==> src/rtl/pc_sequencer.sv <==
// rtl/pc_sequencer.sv - PC sequencer with run-control FSM, jump LUT and return stack
module pc_sequencer #(
  parameter int PC_W        = 10,
  parameter int START_PC    = 0,
  parameter int STACK_DEPTH = 4
) (
  input  logic                           clk,
  input  logic                           rst_n,
  input  logic                           start,
  input  logic                           done_i,
  input  logic                           stall,
  input  logic                           jmp_rel_en,
  input  logic [7:0]                     jmp_off,
  input  logic                           ljp_en,
  input  logic [1:0]                     ljp_sel,
  input  logic                           call_en,
  input  logic [PC_W-1:0]                call_tgt,
  input  logic                           ret_en,
  input  logic                           lut_we,
  input  logic [1:0]                     lut_widx,
  input  logic [PC_W-1:0]                lut_wdata,
  output logic [PC_W-1:0]                pc,
  output logic                           fetch_en,
  output logic                           running,
  output logic                           done_o,
  output logic                           fault,
  output logic [$clog2(STACK_DEPTH):0]   sp
);

  localparam int IDX_W = $clog2(STACK_DEPTH);
  localparam int SP_W  = IDX_W + 1;

  typedef enum logic [1:0] {S_IDLE, S_RUN, S_HALT, S_FAULT} state_t;

  state_t          r_state, w_state_nxt;
  logic [PC_W-1:0] r_pc, w_pc_nxt;
  logic [SP_W-1:0] r_sp, w_sp_nxt;
  logic [PC_W-1:0] r_lut   [4];
  logic [PC_W-1:0] r_stack [STACK_DEPTH];
  logic            w_push;

  logic [PC_W-1:0]  w_pc_inc;
  logic [PC_W-1:0]  w_off_ext;
  logic [IDX_W-1:0] w_top_idx;

  assign w_pc_inc  = r_pc + PC_W'(1);
  assign w_off_ext = {{(PC_W-8){jmp_off[7]}}, jmp_off};
  assign w_top_idx = IDX_W'(r_sp - SP_W'(1));

  // State register
  always_ff @(posedge clk or negedge rst_n) begin
    if (!rst_n) r_state <= S_IDLE;
    else        r_state <= w_state_nxt;
  end

  // Next state and next PC/SP selection; strobes only matter in RUN without stall
  always_comb begin
    w_state_nxt = r_state;
    w_pc_nxt    = r_pc;
    w_sp_nxt    = r_sp;
    w_push      = 1'b0;
    case (r_state)
      S_RUN: begin
        if (!stall) begin
          if (done_i) begin
            w_state_nxt = S_HALT;
          end else if (ret_en) begin
            if (r_sp == '0) begin
              w_state_nxt = S_FAULT;
            end else begin
              w_pc_nxt = r_stack[w_top_idx];
              w_sp_nxt = r_sp - SP_W'(1);
            end
          end else if (call_en) begin
            if (r_sp == SP_W'(STACK_DEPTH)) begin
              w_state_nxt = S_FAULT;
            end else begin
              w_push   = 1'b1;
              w_sp_nxt = r_sp + SP_W'(1);
              w_pc_nxt = call_tgt;
            end
          end else if (ljp_en) begin
            w_pc_nxt = r_lut[ljp_sel];
          end else if (jmp_rel_en) begin
            w_pc_nxt = r_pc + w_off_ext;
          end else begin
            w_pc_nxt = w_pc_inc;
          end
        end
      end
      default: begin
        if (start) begin
          w_state_nxt = S_RUN;
          w_pc_nxt    = PC_W'(START_PC);
          w_sp_nxt    = '0;
        end
      end
    endcase
  end

  // PC and stack pointer registers
  always_ff @(posedge clk or negedge rst_n) begin
    if (!rst_n) begin
      r_pc <= PC_W'(START_PC);
      r_sp <= '0;
    end else begin
      r_pc <= w_pc_nxt;
      r_sp <= w_sp_nxt;
    end
  end

  // Return stack: push the address after the call site
  always_ff @(posedge clk or negedge rst_n) begin
    if (!rst_n) begin
      for (int i = 0; i < STACK_DEPTH; i++) r_stack[i] <= '0;
    end else if (w_push) begin
      r_stack[r_sp[IDX_W-1:0]] <= w_pc_inc;
    end
  end

  // Jump-target LUT, writable in any state; same-cycle reads see the old value
  always_ff @(posedge clk or negedge rst_n) begin
    if (!rst_n) begin
      for (int i = 0; i < 4; i++) r_lut[i] <= '0;
    end else if (lut_we) begin
      r_lut[lut_widx] <= lut_wdata;
    end
  end

  assign pc       = r_pc;
  assign sp       = r_sp;
  assign fetch_en = (r_state == S_RUN);
  assign running  = (r_state == S_RUN);
  assign done_o   = (r_state == S_HALT) || (r_state == S_FAULT);
  assign fault    = (r_state == S_FAULT);

endmodule
==> config.mk <==
export PLATFORM = asap7
export DESIGN_NAME = pc_sequencer
export DESIGN_NICKNAME = d
export VERILOG_FILES = /design/src/rtl/pc_sequencer.sv
export SDC_FILE = /design/constraint.sdc
export NUM_CORES = 1
export LEC_CHECK = 0
export ABC_AREA = 1
export ABC_CLOCK_PERIOD_IN_PS = 475
export BUFFER_PORTS_ARGS = -buffer_cell BUFx2_ASAP7_75t_R
export CELL_PAD_IN_SITES_DETAIL_PLACEMENT = 1
export CELL_PAD_IN_SITES_GLOBAL_PLACEMENT = 2
export CORE_ASPECT_RATIO = 0.75
export CORE_UTILIZATION = 43
export CORNER = BC
export DETAILED_ROUTE_END_ITERATION = 16
export PLACE_DENSITY = 0.88
export SYNTH_ARGS = -nofsm -noshare
export SYNTH_HDL_FRONTEND = slang
export SYNTH_SLANG_ARGS = --single-unit
==> constraint.sdc <==
# times in ps, capacitances in fF
create_clock -name clk -period 475 [get_ports clk]
set_input_delay 118.75 -clock clk [delete_from_list [all_inputs] [get_ports clk]]
set_output_delay 118.75 -clock clk [all_outputs]
set_load 0.5 [all_outputs]
# Word level (Yosys, flattened, before mapping)

Index checks and enable logic that the tools add are counted.

Input port bits: 42
Memories: 0
Latch bits: 0
Register bits after elaboration: 95
Output and inout bits: 17
Bits in writable memories: 0
Bits in read-only memories: 0

Multiply operators: 0
Div/mod/pow operators: 0
Reduce and logical (&&, ||, !) cells: 8
Order comparisons: 6
Shift operators: 0
Bitwise logic cells: 4
Equal/unequal tests: 13
Muxes and demuxes: 44
$add $sub $neg: 4

Operator list:

| operator                                               | number |
|---|---|
| two-way mux 10 bit                                     | 16 |
| bitwise mux 40 bit                                     | 2 |
| binary-select mux 10 bit (select 2 bit)                | 2 |
| demux 10 bit (select 2 bit)                            | 2 |
| two-way mux 3 bit                                      | 8 |
| two-way mux 2 bit                                      | 8 |
| >= comparator 3 bit (second input constant)            | 4 |
| NOT 2 -> 3 bit                                         | 4 |
| adder 10 x 1 -> 10 bit (second input constant)         | 1 |
| adder 10 bit                                           | 1 |
| AND reduction 5 bit                                    | 2 |
| inequality test 3 bit (second input constant)          | 3 |
| inequality test 4 x 3 -> 1 bit (second input constant) | 2 |
| inequality test 4 bit (second input constant)          | 2 |
| < comparator 3 x 1 -> 1 bit (second input constant)    | 2 |
| two-way mux 1 bit                                      | 6 |
| AND reduction 6 bit                                    | 1 |
| equality test 2 bit (second input constant)            | 2 |
| inequality test 2 bit (second input constant)          | 2 |
| adder 3 x 1 -> 3 bit (second input constant)           | 1 |
| equality test 3 bit (second input constant)            | 1 |
| zero test 3 bit                                        | 1 |
| subtractor 3 x 1 -> 3 bit (second input constant)      | 1 |
| equality test 2 x 1 -> 1 bit (second input constant)   | 1 |
| other kinds (3)                                        | 4 |

# Longest topological paths before layout

Gate-level depths: netlist (run 1).

Word-level depth: 10
Depth in mapped cells: 12

# Worst setup path before layout (run 1)

No wires, ideal clock.

Path kind: input-to-reg
Start point: input jmp_off[0]
End point: register r_pc[8], in the netlist pc[8]
Stages: 11
Library setup time: 15.5 ps
Arrival: 271.9 ps
Required time: 459.5 ps
Setup slack: 187.7 ps
Cell sequence: INVx1 > NOR2x1 > FAx1 > NOR2x1 > OA21x2 > AOI21x1 > OAI21x1 > XOR2x2 > OAI21x1 > AOI21x1 > OAI21x1

Cells in the longest elaborated chain, start to end: 8

Ends and longest elaborated chain:

| what                   | RTL line | text |
|---|---|---|
| start: declaration     | 13       | `input logic [7:0] jmp_off,` |
| adder 10 bit           | 85       | `w_pc_nxt = r_pc + w_off_ext;` |
| two-way mux 10 bit     | 84       | `end else if (jmp_rel_en) begin` |
| two-way mux 10 bit     | 82       | `end else if (ljp_en) begin` |
| two-way mux 10 bit     | 74       | `end else if (call_en) begin` |
| two-way mux 10 bit     | 67       | `end else if (ret_en) begin` |
| two-way mux 10 bit     | 65       | `if (done_i) begin` |
| two-way mux 10 bit     | 64       | `if (!stall) begin` |
| two-way mux 10 bit     | 62       | `case (r_state)` |
| end signal: assignment | 104      | `r_pc <= PC_W'(START_PC);` |
| end signal: assignment | 107      | `r_pc <= w_pc_nxt;` |
| end: declaration       | 36       | `logic [PC_W-1:0] r_pc, w_pc_nxt;` |

Every way passes these cells. The select of a mux whose other input is x is not followed.
A chain may end at the register's enable or synchronous reset.

# Worst setup path after layout (run 1)

Start point: input ret_en
End point: register r_stack[19] (netlist name)

Cells in the longest elaborated chain, start to end: 4

Ends and longest elaborated chain:

| what                           | RTL line | text |
|---|---|---|
| start: declaration             | 18       | `input logic ret_en,` |
| two-way mux 1 bit              | 67       |  |
| two-way mux 1 bit              | 65       |  |
| two-way mux 1 bit              | 64       |  |
| two-way mux 1 bit              | 62       |  |
| end signal: indexed assignment | 117      | `r_stack[r_sp[IDX_W-1:0]] <= w_pc_inc;` |
| end: declaration               | 39       | `logic [PC_W-1:0] r_stack [STACK_DEPTH];` |

Every way passes these cells.

==> results of run 1 <==
## state kept, by name, indices dropped and copies added (netlist names)
register and count:
r_stack 40, r_lut 40, pc 10, r_state 2, sp 3
## final timing paths
path,to,cells after the start,slack (ps),from
min in group asynchronous,r_lut[3]$_DFFE_PN0P_,1,103,rst_n
min,r_lut[35]$_DFFE_PN0P_,2,47,r_lut[35]$_DFFE_PN0P_
max in group asynchronous,r_stack[16]$_DFFE_PN0P_,2,281,rst_n
max reg2reg,r_stack[19]$_DFFE_PN0P_,7,194,r_state[1]$_DFFE_PN0P_
max,r_stack[19]$_DFFE_PN0P_,7,130,ret_en
min reg2reg,r_lut[35]$_DFFE_PN0P_,2,47,r_lut[35]$_DFFE_PN0P_
## synth_stat cells (all sizes together) (13+ instances only)
| library cell | n |
|---|---|
| AND2 | 13 |
| AND3 | 31 |
| AO21 | 114 |
| AO22 | 20 |
| AOI21 | 17 |
| BUF | 38 |
| DFFASRHQN | 95 |
| INV | 85 |
| NAND2 | 48 |
| NOR2 | 59 |
| OA21 | 57 |
| OAI21 | 17 |
| XOR2 | 15 |
## final cells by class
| class | instances | area, µm² | share of cell area, % |
|---|---|---|---|
| clock buffer | 13 | 1.74 | 1.81 |
| clock inverter | 3 | 0.262 | 0.274 |
| inverter | 85 | 3.91 | 4.08 |
| multi-input combinational | 423 | 42.8 | 44.7 |
| sequential | 95 | 36.0 | 37.6 |
| tap | 88 | 2.57 | 2.68 |
| tie | 95 | 4.16 | 4.34 |
| timing repair buffer | 59 | 4.37 | 4.56 |
## routing by layer
layer  vias to the layer above  global-route usage [%]
M7                           -                       0
M6                           0                       0
M5                           0                    1.70
M4                          45                    2.83
M3                         335                    18.4
M2                        3641                    23.4
M1                        2273                       -
## logic make-up after synthesis
logic type	after synthesis	synth area share [%]
XOR/XNOR	21	3.93
buffers and inverters	123	7.88
adder cells (fa/ha/maj)	3	0.545
AO/OA/AOI/OAI	237	28.2
flip-flops	95	42.0
AND/OR/NAND/NOR	162	17.3
other	1	0.0511
## critical path, cell delays in order
cell,delay [ps]
BUFx2,27
NOR2x1,46
AND5x1,74
AND2x2,35
INVx1,40
NOR2x1,20
AO21x1,19
## per-stage QoR
stage / area (µm²) / utilization [%] / hold WS [ps] / setup WS [ps]
3_5_place_dp: 93.9 / 48.6 / 47.2 / 83.9
4_1_cts: 95.8 / 49.6 / 47.3 / 136
5_1_grt: 95.8 / 49.6 / 49.1 / 122
3_3_place_gp: 93.9 / 48.6 / 45.8 / 91.5
6_report: 95.8 / 49.6 / 47.4 / 130
2_1_floorplan: 89.8 / - / 44.0 / 188
## power by group
group / switching [µW] / internal (µW) / leakage [µW]
logic: 309 / 251 / 0.0345
clock network: 107 / 96.8 / 0.00164
registers: 64.2 / 336 / 0.0105
==> results list, run 1 <==
- The run finished with clean final reports.
- Cell accounting for the most synthesized area: DFFASRHQNx1
* DP HPWL: between 1 and 1.5 mm
* Antenna diode instance count: 0
- Setup violations remaining at the end of the flow were counted as 0.
- Most used flip-flop cell after synthesis: DFFASRHQNx1
* Most frequent standard cell in the layout excluding fill and tap cells: AO21x1
- Summed over all nets, wire length on M4 after detailed routing comes to between 150 and 200 µm.
* Worst Path Required: 521 ps
- Summed over all failing endpoints, the final setup total negative slack is 0 ps.
- Max IR drop VDD: ~4.0 mV
- In the global route stage, overall resource usage came out at under 10%.
- Clock skew on the completed layout was measured at 4.22 ps.
- The count of final max-slew check failures was 0.
- The congestion estimate from routability-driven global placement came to around 0.57.
- For this design the static power due to leakage is roughly 0.047 µW.
* Initial Util: roughly 44%
- Wire length reported by the detailed router: 1.98 mm
* Power density cells: 12100 mW/mm²
* Unrepaired setup endpoints after global routing: no
- The highest metal layer carrying signal wires in the routed design is M5.
- During placement, the flow inserted port buffers numbering 58.
* Endpoint type of the worst setup path: flip-flop
- Htree depth: 3
- After floorplanning, the core was divided into 44 placement rows.
* Detailed router's first-iteration violation count: 123
* M3 routed WL: just over 900 µm
* Cell types occupying the most area after synthesis: DFFASRHQNx1 42%, AO21x1 12%, OA21x2 6.8%, NOR2x1 5.9%, NAND2x1 4.8%
- Hold repair after CTS inserted 0 buffers.
- Overall power consumption after layout is estimated at between 1000 and 1500 µW.
- Per-cell via count in the routed design: 7.31
* Via count: around 6300
- The count of nets left with antenna violations once routing finished came out at 0.
- The final hold violation count was 0.
- Critical path class: in2reg
* Synth-to-Final Area Change: 11.9%
- After the last flow step, the layout net total stands at approximately 810.
* Mean instance size in the synthesized netlist: around 0.13 µm²
- Cell area after synthesis: between 80 and 90 µm²
- The later pin in the worst-skew pair is clocked with a latency of around 50 ps.
- After layout, the worst path uses just over 70% of the clock period.
- Transition time at the pin with the least slew margin: 197 ps
- Data arrives at the worst endpoint at 391 ps.
- The die is ~14 µm tall.
- Area share of the largest cell type after synthesis: ~42%
- In this run the clock root is driven by a BUFx4.
- Timing would allow up to roughly 2900 MHz.
- For this run, the register share of the synthesized area comes to 42.0%.
- Pre-Repair DR Iteration Count: 3
* Number of buffers on the longest clock path: 2
* Width of the die: approximately 18 µm
- For the finished layout, the period the worst path requires is 345 ps.
* Count of pins on the block boundary: 59
* TritonCTS clock tree: done
- After the flow finishes, the layout carries non-filler instances totaling between 800 and 900.
* Die outline area: about 260 µm²
* Total number of yosys warnings: 1
* Hold WC Path Type: reg2reg
* Relative slew slack: around 39%
- Along the worst path, the maximum fanout reaches 24.
- Inserted Clock Buffers: 9
* Most frequent cells in the layout: 113 x AO21x1, 95 x DFFASRHQNx1, 95 x TIEHIx1
- For this run, asynchronously set or reset flops after synthesis account for between 90% and 100%.
- Pin count of the biggest net entering global routing: 56
- The total overflow left after global routing is 0.
- The worst setup path is launched from an input port.
- First-pass GRT wire length: roughly 3.1 mm
- Clock slew at the register clock pins of the worst setup and hold paths: between 20 and 25 ps
* Post-CTS setup buffers: 0
* Inst Count DP: roughly 850
* Flop and latch count out of synthesis: 95
- Clock tree sinks: 95
* CORE AREA: between 150 and 200 µm²
- Number of instances in the synthesized netlist: 642
* Post-cts resize count: 0
- Cells with a size suffix above 1 make up 23.7% of the layout.
* Yosys cell types: 34
* Max Cap Viol: 0
* Number of DRC violations after detailed routing: 0
- Number of global-route vias before repair: about 5900
* Wire length the detailed router placed on M2: around 850 µm
* Mean routed wirelength per cell: about 2.3 µm
- Filler cell count in the final layout: 1323
Power figures use the tool's default switching activity.
==> run 2: changes to the inputs <==
Settings changed: ABC_AREA 1 to 0, ABC_CLOCK_PERIOD_IN_PS 475 to 300, CORE_UTILIZATION 43 to 37, PLACE_DENSITY 0.88 to 0.8.
Clock period 475 ps to 300 ps, I/O delays scaled along.
==> run 2 against run 1 <==
  * Clock power rose by 37%
  * Routed wire length rose by 4.3%
  * Register-to-register slack worse by 180 ps
  * Synthesized cell count shrank 1.7%
  * Worst setup slack got worse by 120 ps
  * Combinational power increased by 84%
  * Via count up 1.1%
  * Utilization down 6.6 points
  * Sequential power rose by 96%
  * Synthesized area about the same
  * Clock skew is 0.29 ps higher
  * Largest cell class unchanged
==> results list, run 2 <==
* Initial Util: 37.8% (-6.5 points)
- The total core area is 227 µm² (+17%).
- Setup slack of the most critical reg-to-reg path: 12 ps (-182 ps)
- The max-cap violation count came to 0 (unchanged).
* Wire length reported by the detailed router: 2.07 mm (+4.3%)
- The post-synthesis instance total is 631 (-1.7%).
- The signal arrival time at the worst endpoint was 335 ps (-56 ps).
- Final Cell Area: 97.6 µm² (+1.8%)
- The startpoint identified for the worst register-to-register timing path is pc[0]$_DFFE_PN0P_.
* Per-cell via count in the routed design: 7.25 (-0.88%)
* Pre-Repair DR Iteration Count: 4 (+1)
* Max IR drop VDD: 4.08 mV (+3.2%)
- Hold WC Path Type: in2async
* ANT nets after route: 0 (unchanged)
- The power per standard cell area is 21500 mW/mm² (+77%).
- Number of buffer cells added on primary ports: 58 (unchanged)
- Cell accounting for the most synthesized area: DFFASRHQNx1
- The flow ran to the end, and the final reports show no timing, DRC or antenna violations.
* Via count: 6362 (+1.1%)
- The number of gates given a new drive strength after cts came to 0 (unchanged).
- Pin count of the biggest net entering global routing: 42 (-25%)
- The width of the die was 19.6 µm (+7.0%).
- Traced cell by cell, the critical path runs through INVx2 > AND2x2 > FAx1 > INVx1 > MAJx2 > AO221x1 > NAND2x1 > AOI221x1 > OR5x1 > AO31x2 > AO22x2.
* Floorplan die height: 15.2 µm (+6.8%)
* Inserted Clock Buffers: 9 (unchanged)
* Global-route usage over all layers: 8.64% (-0.86 points)
- Grouping stages by cell kind, the critical path spends the most delay in compound AO/OA/AOI/OAI gates.
* Worst Slack Setup Final: 12.0 ps (-118 ps)
* Filler cell count in the final layout: 1450 (+9.6%)
* Critical path depth: 11 (+4)
- Critical path class: reg2reg
* Share of the clock period used by the worst path: between 90% and 100%
- The post-CTS setup buffer count came to 0 (unchanged).
- The setup clock skew after layout is 4.51 ps (+0.293 ps).
- The biggest fanout along the worst timing path is 6 (-75%).
* Final-stage net count: 820 (+1.1%)
- The proportion of netlist area held by the largest area contributor was 42.0% (about the same).
- In the synthesized netlist the dominant register cell turns out to be DFFASRHQNx1.
* Mean instance size in the synthesized netlist: 0.136 µm² (+1.8%)
- The share of cells above drive strength 1 is 31.1% (+7.4 points).
* Placed Instance Area: 96.0 µm² (+2.2%)
- Clock Root Buffer: BUFx4
- From synthesis to final layout, the design area changed by 13.9%.
* TritonCTS clock tree: done
- Worst reg2reg path endpoint: pc[8]$_DFFE_PN0P_
* Cell area after synthesis: 85.7 µm² (about the same)
- The maximum cell stage delay along the critical path was 59 ps (-14 ps).
* Hold slack: 33.7 ps (-13.8 ps)
- Number of global-route vias before repair: 6011 (+1.5%)
- Count of final setup violators: 0 (unchanged)
- The final core utilization came to 43.0% (-6.6 points).
- Library cell contributing the largest single delay on the critical path: DFFASRHQNx1
- The required time reported for the critical path endpoint was 347 ps (-174 ps).
* Clock network latency to the later pin of the worst-skew pair: 51 ps (about the same)
- Total number of yosys warnings: 1 (unchanged)
* Number of DRC violations after detailed routing: 0 (unchanged)
* Most frequent cells in the layout: 95 x DFFASRHQNx1, 95 x TIEHIx1, 70 x NAND2x1, 70 x AO21x1, 62 x INVx1
* Routability congestion estimate from global placement: 0.570 (+0.64%)
- Detailed router's first-iteration violation count: 174 (+41%)
- Number of buffers on the longest clock path: 2 (unchanged)
- Antenna diode instance count: 0 (unchanged)
- Cell types occupying the most area after synthesis: DFFASRHQNx1 42%, AO21x1 7.1%, NAND2x1 7.1%, OA21x2 6.0%, NOR2x1 5.5%
- Based on the critical path, the design can be clocked at up to roughly 3500 MHz.
- GR Overflow Total: 0 (unchanged)
* Final min period: about 290 ps
- Final Max Slew Viols: 0 (unchanged)
* Number of hold-slack violations in the final timing report: 0 (unchanged)
- Unrepaired setup endpoints after global routing: no
- Top post-synthesis cells by count: 95 x DFFASRHQNx1, 70 x AO21x1, 70 x NAND2x1, 62 x INVx1, 54 x NOR2x1
* Element type at the critical path start: flip-flop
- Flop and latch count out of synthesis: 95 (unchanged)
- The hold buffer count at cts came to 0 (unchanged).
- The fraction of the yosys area taken by sequential cells came to 42.0% (about the same).
* Mean routed wirelength per cell: 2.36 µm (+2.3%)
* Clock slew at the register clock pins of the worst setup and hold paths: 24 ps (+3 ps)
* CP Buf/Inv Count: 2 (unchanged)
- Transition time at the pin with the least slew margin: 143 ps (-53.9 ps)
- Yosys cell types: 38 (+12%)
- Worst slack at placement: 0.487 ps (-83.4 ps)
* Depth of the worst register-to-register path: 11 (+4)
- Endpoint type of the worst setup path: flip-flop
- By instance count, the leading cell after synthesis is DFFASRHQNx1.
* Count of standard-cell rows: 48 (+9.1%)
- The static leakage is 0.0506 µW (+8.4%).
* Die outline area: 297 µm² (+14%)
- TNS Setup: 0 ps (unchanged)
* DP HPWL: 1.55 mm (+4.7%)
- The number of top-level design ports is 59 (unchanged).
- The global-route wire length before repair is 3.26 mm (+4.0%).
* Clock tree sinks: 95 (unchanged)
* Fraction of registers with async set/reset: 100% (unchanged)
- The headroom to the max-slew limit is 55.4% (+17 points).
* Htree depth: 3 (unchanged)
## run 2: area by class of cell
class	instances	area (µm²)	area share, %
repair buffers	80	6.33	6.48
clock inverters	5	0.481	0.493
clock buffers	11	1.17	1.20
flip-flops and latches	95	36.0	36.9
tie cells	95	4.16	4.26
inverters	64	2.83	2.90
multi-input cells	432	43.8	44.9
well taps	96	2.80	2.87
## run 2: worst max-delay path by stage
| stage | startpoint | endpoint |
|---|---|---|
| after floorplan | jmp_off[0] | pc[8]$_DFFE_PN0P_ |
| after global placement | jmp_off[0] | pc[8]$_DFFE_PN0P_ |
| after detailed placement | jmp_off[0] | pc[8]$_DFFE_PN0P_ |
| after CTS | pc[0]$_DFFE_PN0P_ | pc[8]$_DFFE_PN0P_ |
| after global routing | pc[0]$_DFFE_PN0P_ | pc[8]$_DFFE_PN0P_ |
| final | pc[0]$_DFFE_PN0P_ | pc[8]$_DFFE_PN0P_ |
## run 2: logic make-up after synthesis
kind of cell	count (synthesis)	synth area share, %
simple gates	206	21.3
xor+xnor	19	3.56
fa+ha+maj	5	0.850
compound gates	202	25.4
buf+inv	103	6.80
flops	95	42.0
other cells	1	0.0510
## run 2: metal layers
metal / track usage, % / wire length (µm)
M2: 22.0 / 910
M3: 16.0 / 948
M7: 0 / 0
M6: 0 / 0
M5: 1.87 / 38
M4: 2.38 / 172
## run 2: where the power goes
group,switching [µW],total [µW],internal (µW)
Clock,175,279,104
Sequential,139,785,646
Combinational,480,1030,552
## run 2: per-stage QoR
stage / power (µW) / instances
2_1_floorplan: 1660 / 725
3_3_place_gp: 1810 / 862
3_5_place_dp: 1830 / 862
4_1_cts: 2100 / 878
5_1_grt: 2180 / 878
6_report: 2100 / 878
==> run 3: changes to the inputs <==
Settings changed: PLACE_DENSITY 0.8 to unset, PLACE_DENSITY_LB_ADDON set to 0.1.
==> run 3 against run 2 <==
  * Sequential share of layout area barely moved
  * First-iteration DRC count down 4.6%
  * Count of clock-buffer cells in the layout is 1 lower
  * Final cell count is the same
  * Largest power group unchanged
  * Power down 0.69%
  * Non-clock buffer count grew 1
  * Die area stayed put
  * Combinational power is essentially flat
==> results list, run 3 (synthesis gave the netlist of run 2 again) <==
- Hold_buf cts: 0 (unchanged)
* Initial Util: 37.8% (unchanged)
- Post-CTS setup buffers: 0 (unchanged)
- The biggest fanout along the worst timing path is 41 (+35).
- Arrival time worst endpoint: 202 ps (-133 ps)
* TritonCTS clock tree: done
- Number of buffers on the longest clock path: 2 (unchanged)
- The relative contribution of sequential cells to total power was 37.5% (about the same).
* Placed Instance Area: 96.0 µm² (about the same)
- M3 routed WL: 938 µm (-1.1%)
- DP HPWL: 1.54 mm (-0.34%)
- The global-route wire length before repair came to 3.29 mm (+1.0%).
* Timing-limited maximum frequency: 3610 MHz (+3.9%)
- TNS Setup: 0 ps (unchanged)
- Antenna diode instance count: 0 (unchanged)
* Htree depth: 3 (unchanged)
* GR Overflow Total: 0 (unchanged)
* Mean routed wirelength per cell: 2.42 µm (+2.6%)
- Wire length the detailed router placed on M2: 979 µm (+7.6%)
- The CTS sink count is 95 (unchanged).
* Per-cell via count in the routed design: 7.33 (+1.2%)
- The final non-filler cell area was 97.5 µm² (-0.12%).
- The headroom to the max-slew limit was 54.0% (-1.4 points).
- The count of final max-slew check failures was 0 (unchanged).
- Signal routing reaches up to M6.
* Final min period: 277 ps (-10.9 ps)
- Transition time at the pin with the least slew margin: 147 ps (+4.44 ps)
- Die outline area: 297 µm² (unchanged)
- Detail Route M4 WL: 161 µm (-6.4%)
* Hold WC Path Type: in2async
- Sw Share: 37.9% (about the same)
- Unrepaired setup endpoints after global routing: no
- Width of the die: 19.6 µm (unchanged)
- The max-cap violation count was 0 (unchanged).
- The tree is rooted in a BUFx4.
- The number of top-level design ports came to 59 (unchanged).
- The die extent in y is 15.2 µm (unchanged).
- Count of final setup violators: 0 (unchanged)
- The via count was 6437 (+1.2%).
* Endpoint type of the worst setup path: output port
- The largest net degree at the start of global routing is 58 (+38%).
- The sum of routed wire length over all layers is 2.12 mm (+2.6%).
- Detailed router's first-iteration violation count: 166 (-4.6%)
- The combined global-route utilization of all metal layers is 8.80% (+0.15 points).
* Power density cells: 21400 mW/mm² (-0.57%)
- In the layout the commonest cells are 95 x DFFASRHQNx1, 95 x TIEHIx1, 70 x NAND2x1, 70 x AO21x1, 62 x INVx1.
* Proportion of layout cells with a drive suffix above 1: 31.1% (unchanged)
- The setup clock skew after layout is 4.43 ps (-0.0828 ps).
- Clock Power Share: 12.8% (-0.5 points)
- The number of buffers created by CTS came to 9 (unchanged).
- Count of standard-cell rows: 48 (unchanged)
- Clock slew at the register clock pins of the worst setup and hold paths: 24 ps (about the same)
* Internal power component: 1290 µW (-0.64%)
- Number of global-route vias before repair: 6071 (+1.0%)
- The number of gates given a new drive strength after cts came to 0 (unchanged).
* Number of DRC violations after detailed routing: 0 (unchanged)
- The flow ran to the end, and the final reports show no timing, DRC or antenna violations.
* Sw power: 788 µW (-0.78%)
- Static leakage: 0.0504 µW (-0.28%)
* CORE AREA: 227 µm² (unchanged)
- Pre-Repair DR Iteration Count: 4 (unchanged)
* Synth-to-Final Area Change: 13.7%
- The weighted congestion reported at the end of routability-driven placement came to 0.560 (-1.7%).
- STA classifies the critical path startpoint as a flip-flop.
* Number of hold-slack violations in the final timing report: 0 (unchanged)
- Number of buffer cells added on primary ports: 58 (unchanged)
- The path depth of the worst reg2reg path came to 11 (unchanged).
- The required time reported for the critical path endpoint was 225 ps (-122 ps).
- The worst setup path is of the reg2out kind.
- Relative contribution of combinational cells to total power: 49.7% (+0.5 points)
* ANT nets after route: 0 (unchanged)
- The final clock period utilization by the worst path is 92.4% (-3.6 points).
- The source-to-sink clock delay at the later pin of the worst-skew pair came to 50 ps (about the same).
* Final-stage net count: 821 (+0.12%)
* Max IR drop VDD: 4.25 mV (+4.2%)
run 3: routing by layer:
metal,vias up,global-route usage [%]
M6,0,0
M5,2,1.48
M3,312,16.2
M4,36,2.12
M7,-,0
M1,2337,-
M2,3750,23.2
run 3: final cells by class:
| cell class | instances | area (µm²) |
|---|---|---|
| repair buffers | 81 | 6.36 |
| fillers | 1486 | 129 |
| flip-flops and latches | 95 | 36.0 |
| clock inverters | 5 | 0.408 |
| clock buffers | 10 | 1.09 |
| inverters | 64 | 2.83 |
| tie cells | 95 | 4.16 |
| multi-input cells | 432 | 43.8 |
| well taps | 96 | 2.80 |
run 3: final timing paths:
path                                              start                       to  slack (ps)
worst max register to register        pc[0]$_DFFE_PN0P_        pc[8]$_DFFE_PN0P_          24
min in group clk                           lut_wdata[6]    r_lut[16]$_DFFE_PN0P_          39
worst max-delay path                  sp[1]$_DFFE_PN0P_                    sp[1]          23
worst min-delay path                              rst_n  r_stack[30]$_DFFE_PN0P_          29
max in group asynchronous                         rst_n  r_stack[28]$_DFFE_PN0P_         183
worst min register to register  r_stack[13]$_DFFE_PN0P_  r_stack[13]$_DFFE_PN0P_          49
run 3: stage by stage:
stage | std cells | setup WS [ps] | hold slack [ps] | util, % | power (µW)
after global placement | 863 | 8.12 | 47.5 | 42.3 | 1810
after floorplan | 725 | 30.4 | 46.4 | - | 1660
after detailed placement | 863 | 6.91 | 47.8 | 42.3 | 1830
after global routing | 878 | 14.4 | 25.2 | 43.0 | 2160
final | 878 | 22.9 | 28.5 | 43.0 | 2080
after CTS | 878 | 20.6 | 28.1 | 43.0 | 2090
run 3: critical path, stage by stage (launching register included):
cell and delay [ps]:
DFFASRHQNx1 50, BUFx6f 27, INVx1 43, BUFx2 23
run 3: power by group through the flow:
stage	clock network [µW]	logic, µW	registers [µW]
2_1_floorplan	0	881	775
3_3_place_gp	0	1020	792
6_report	267	1030	781
3_5_place_dp	0	1030	795
5_1_grt	286	1090	791
4_1_cts	274	1040	781
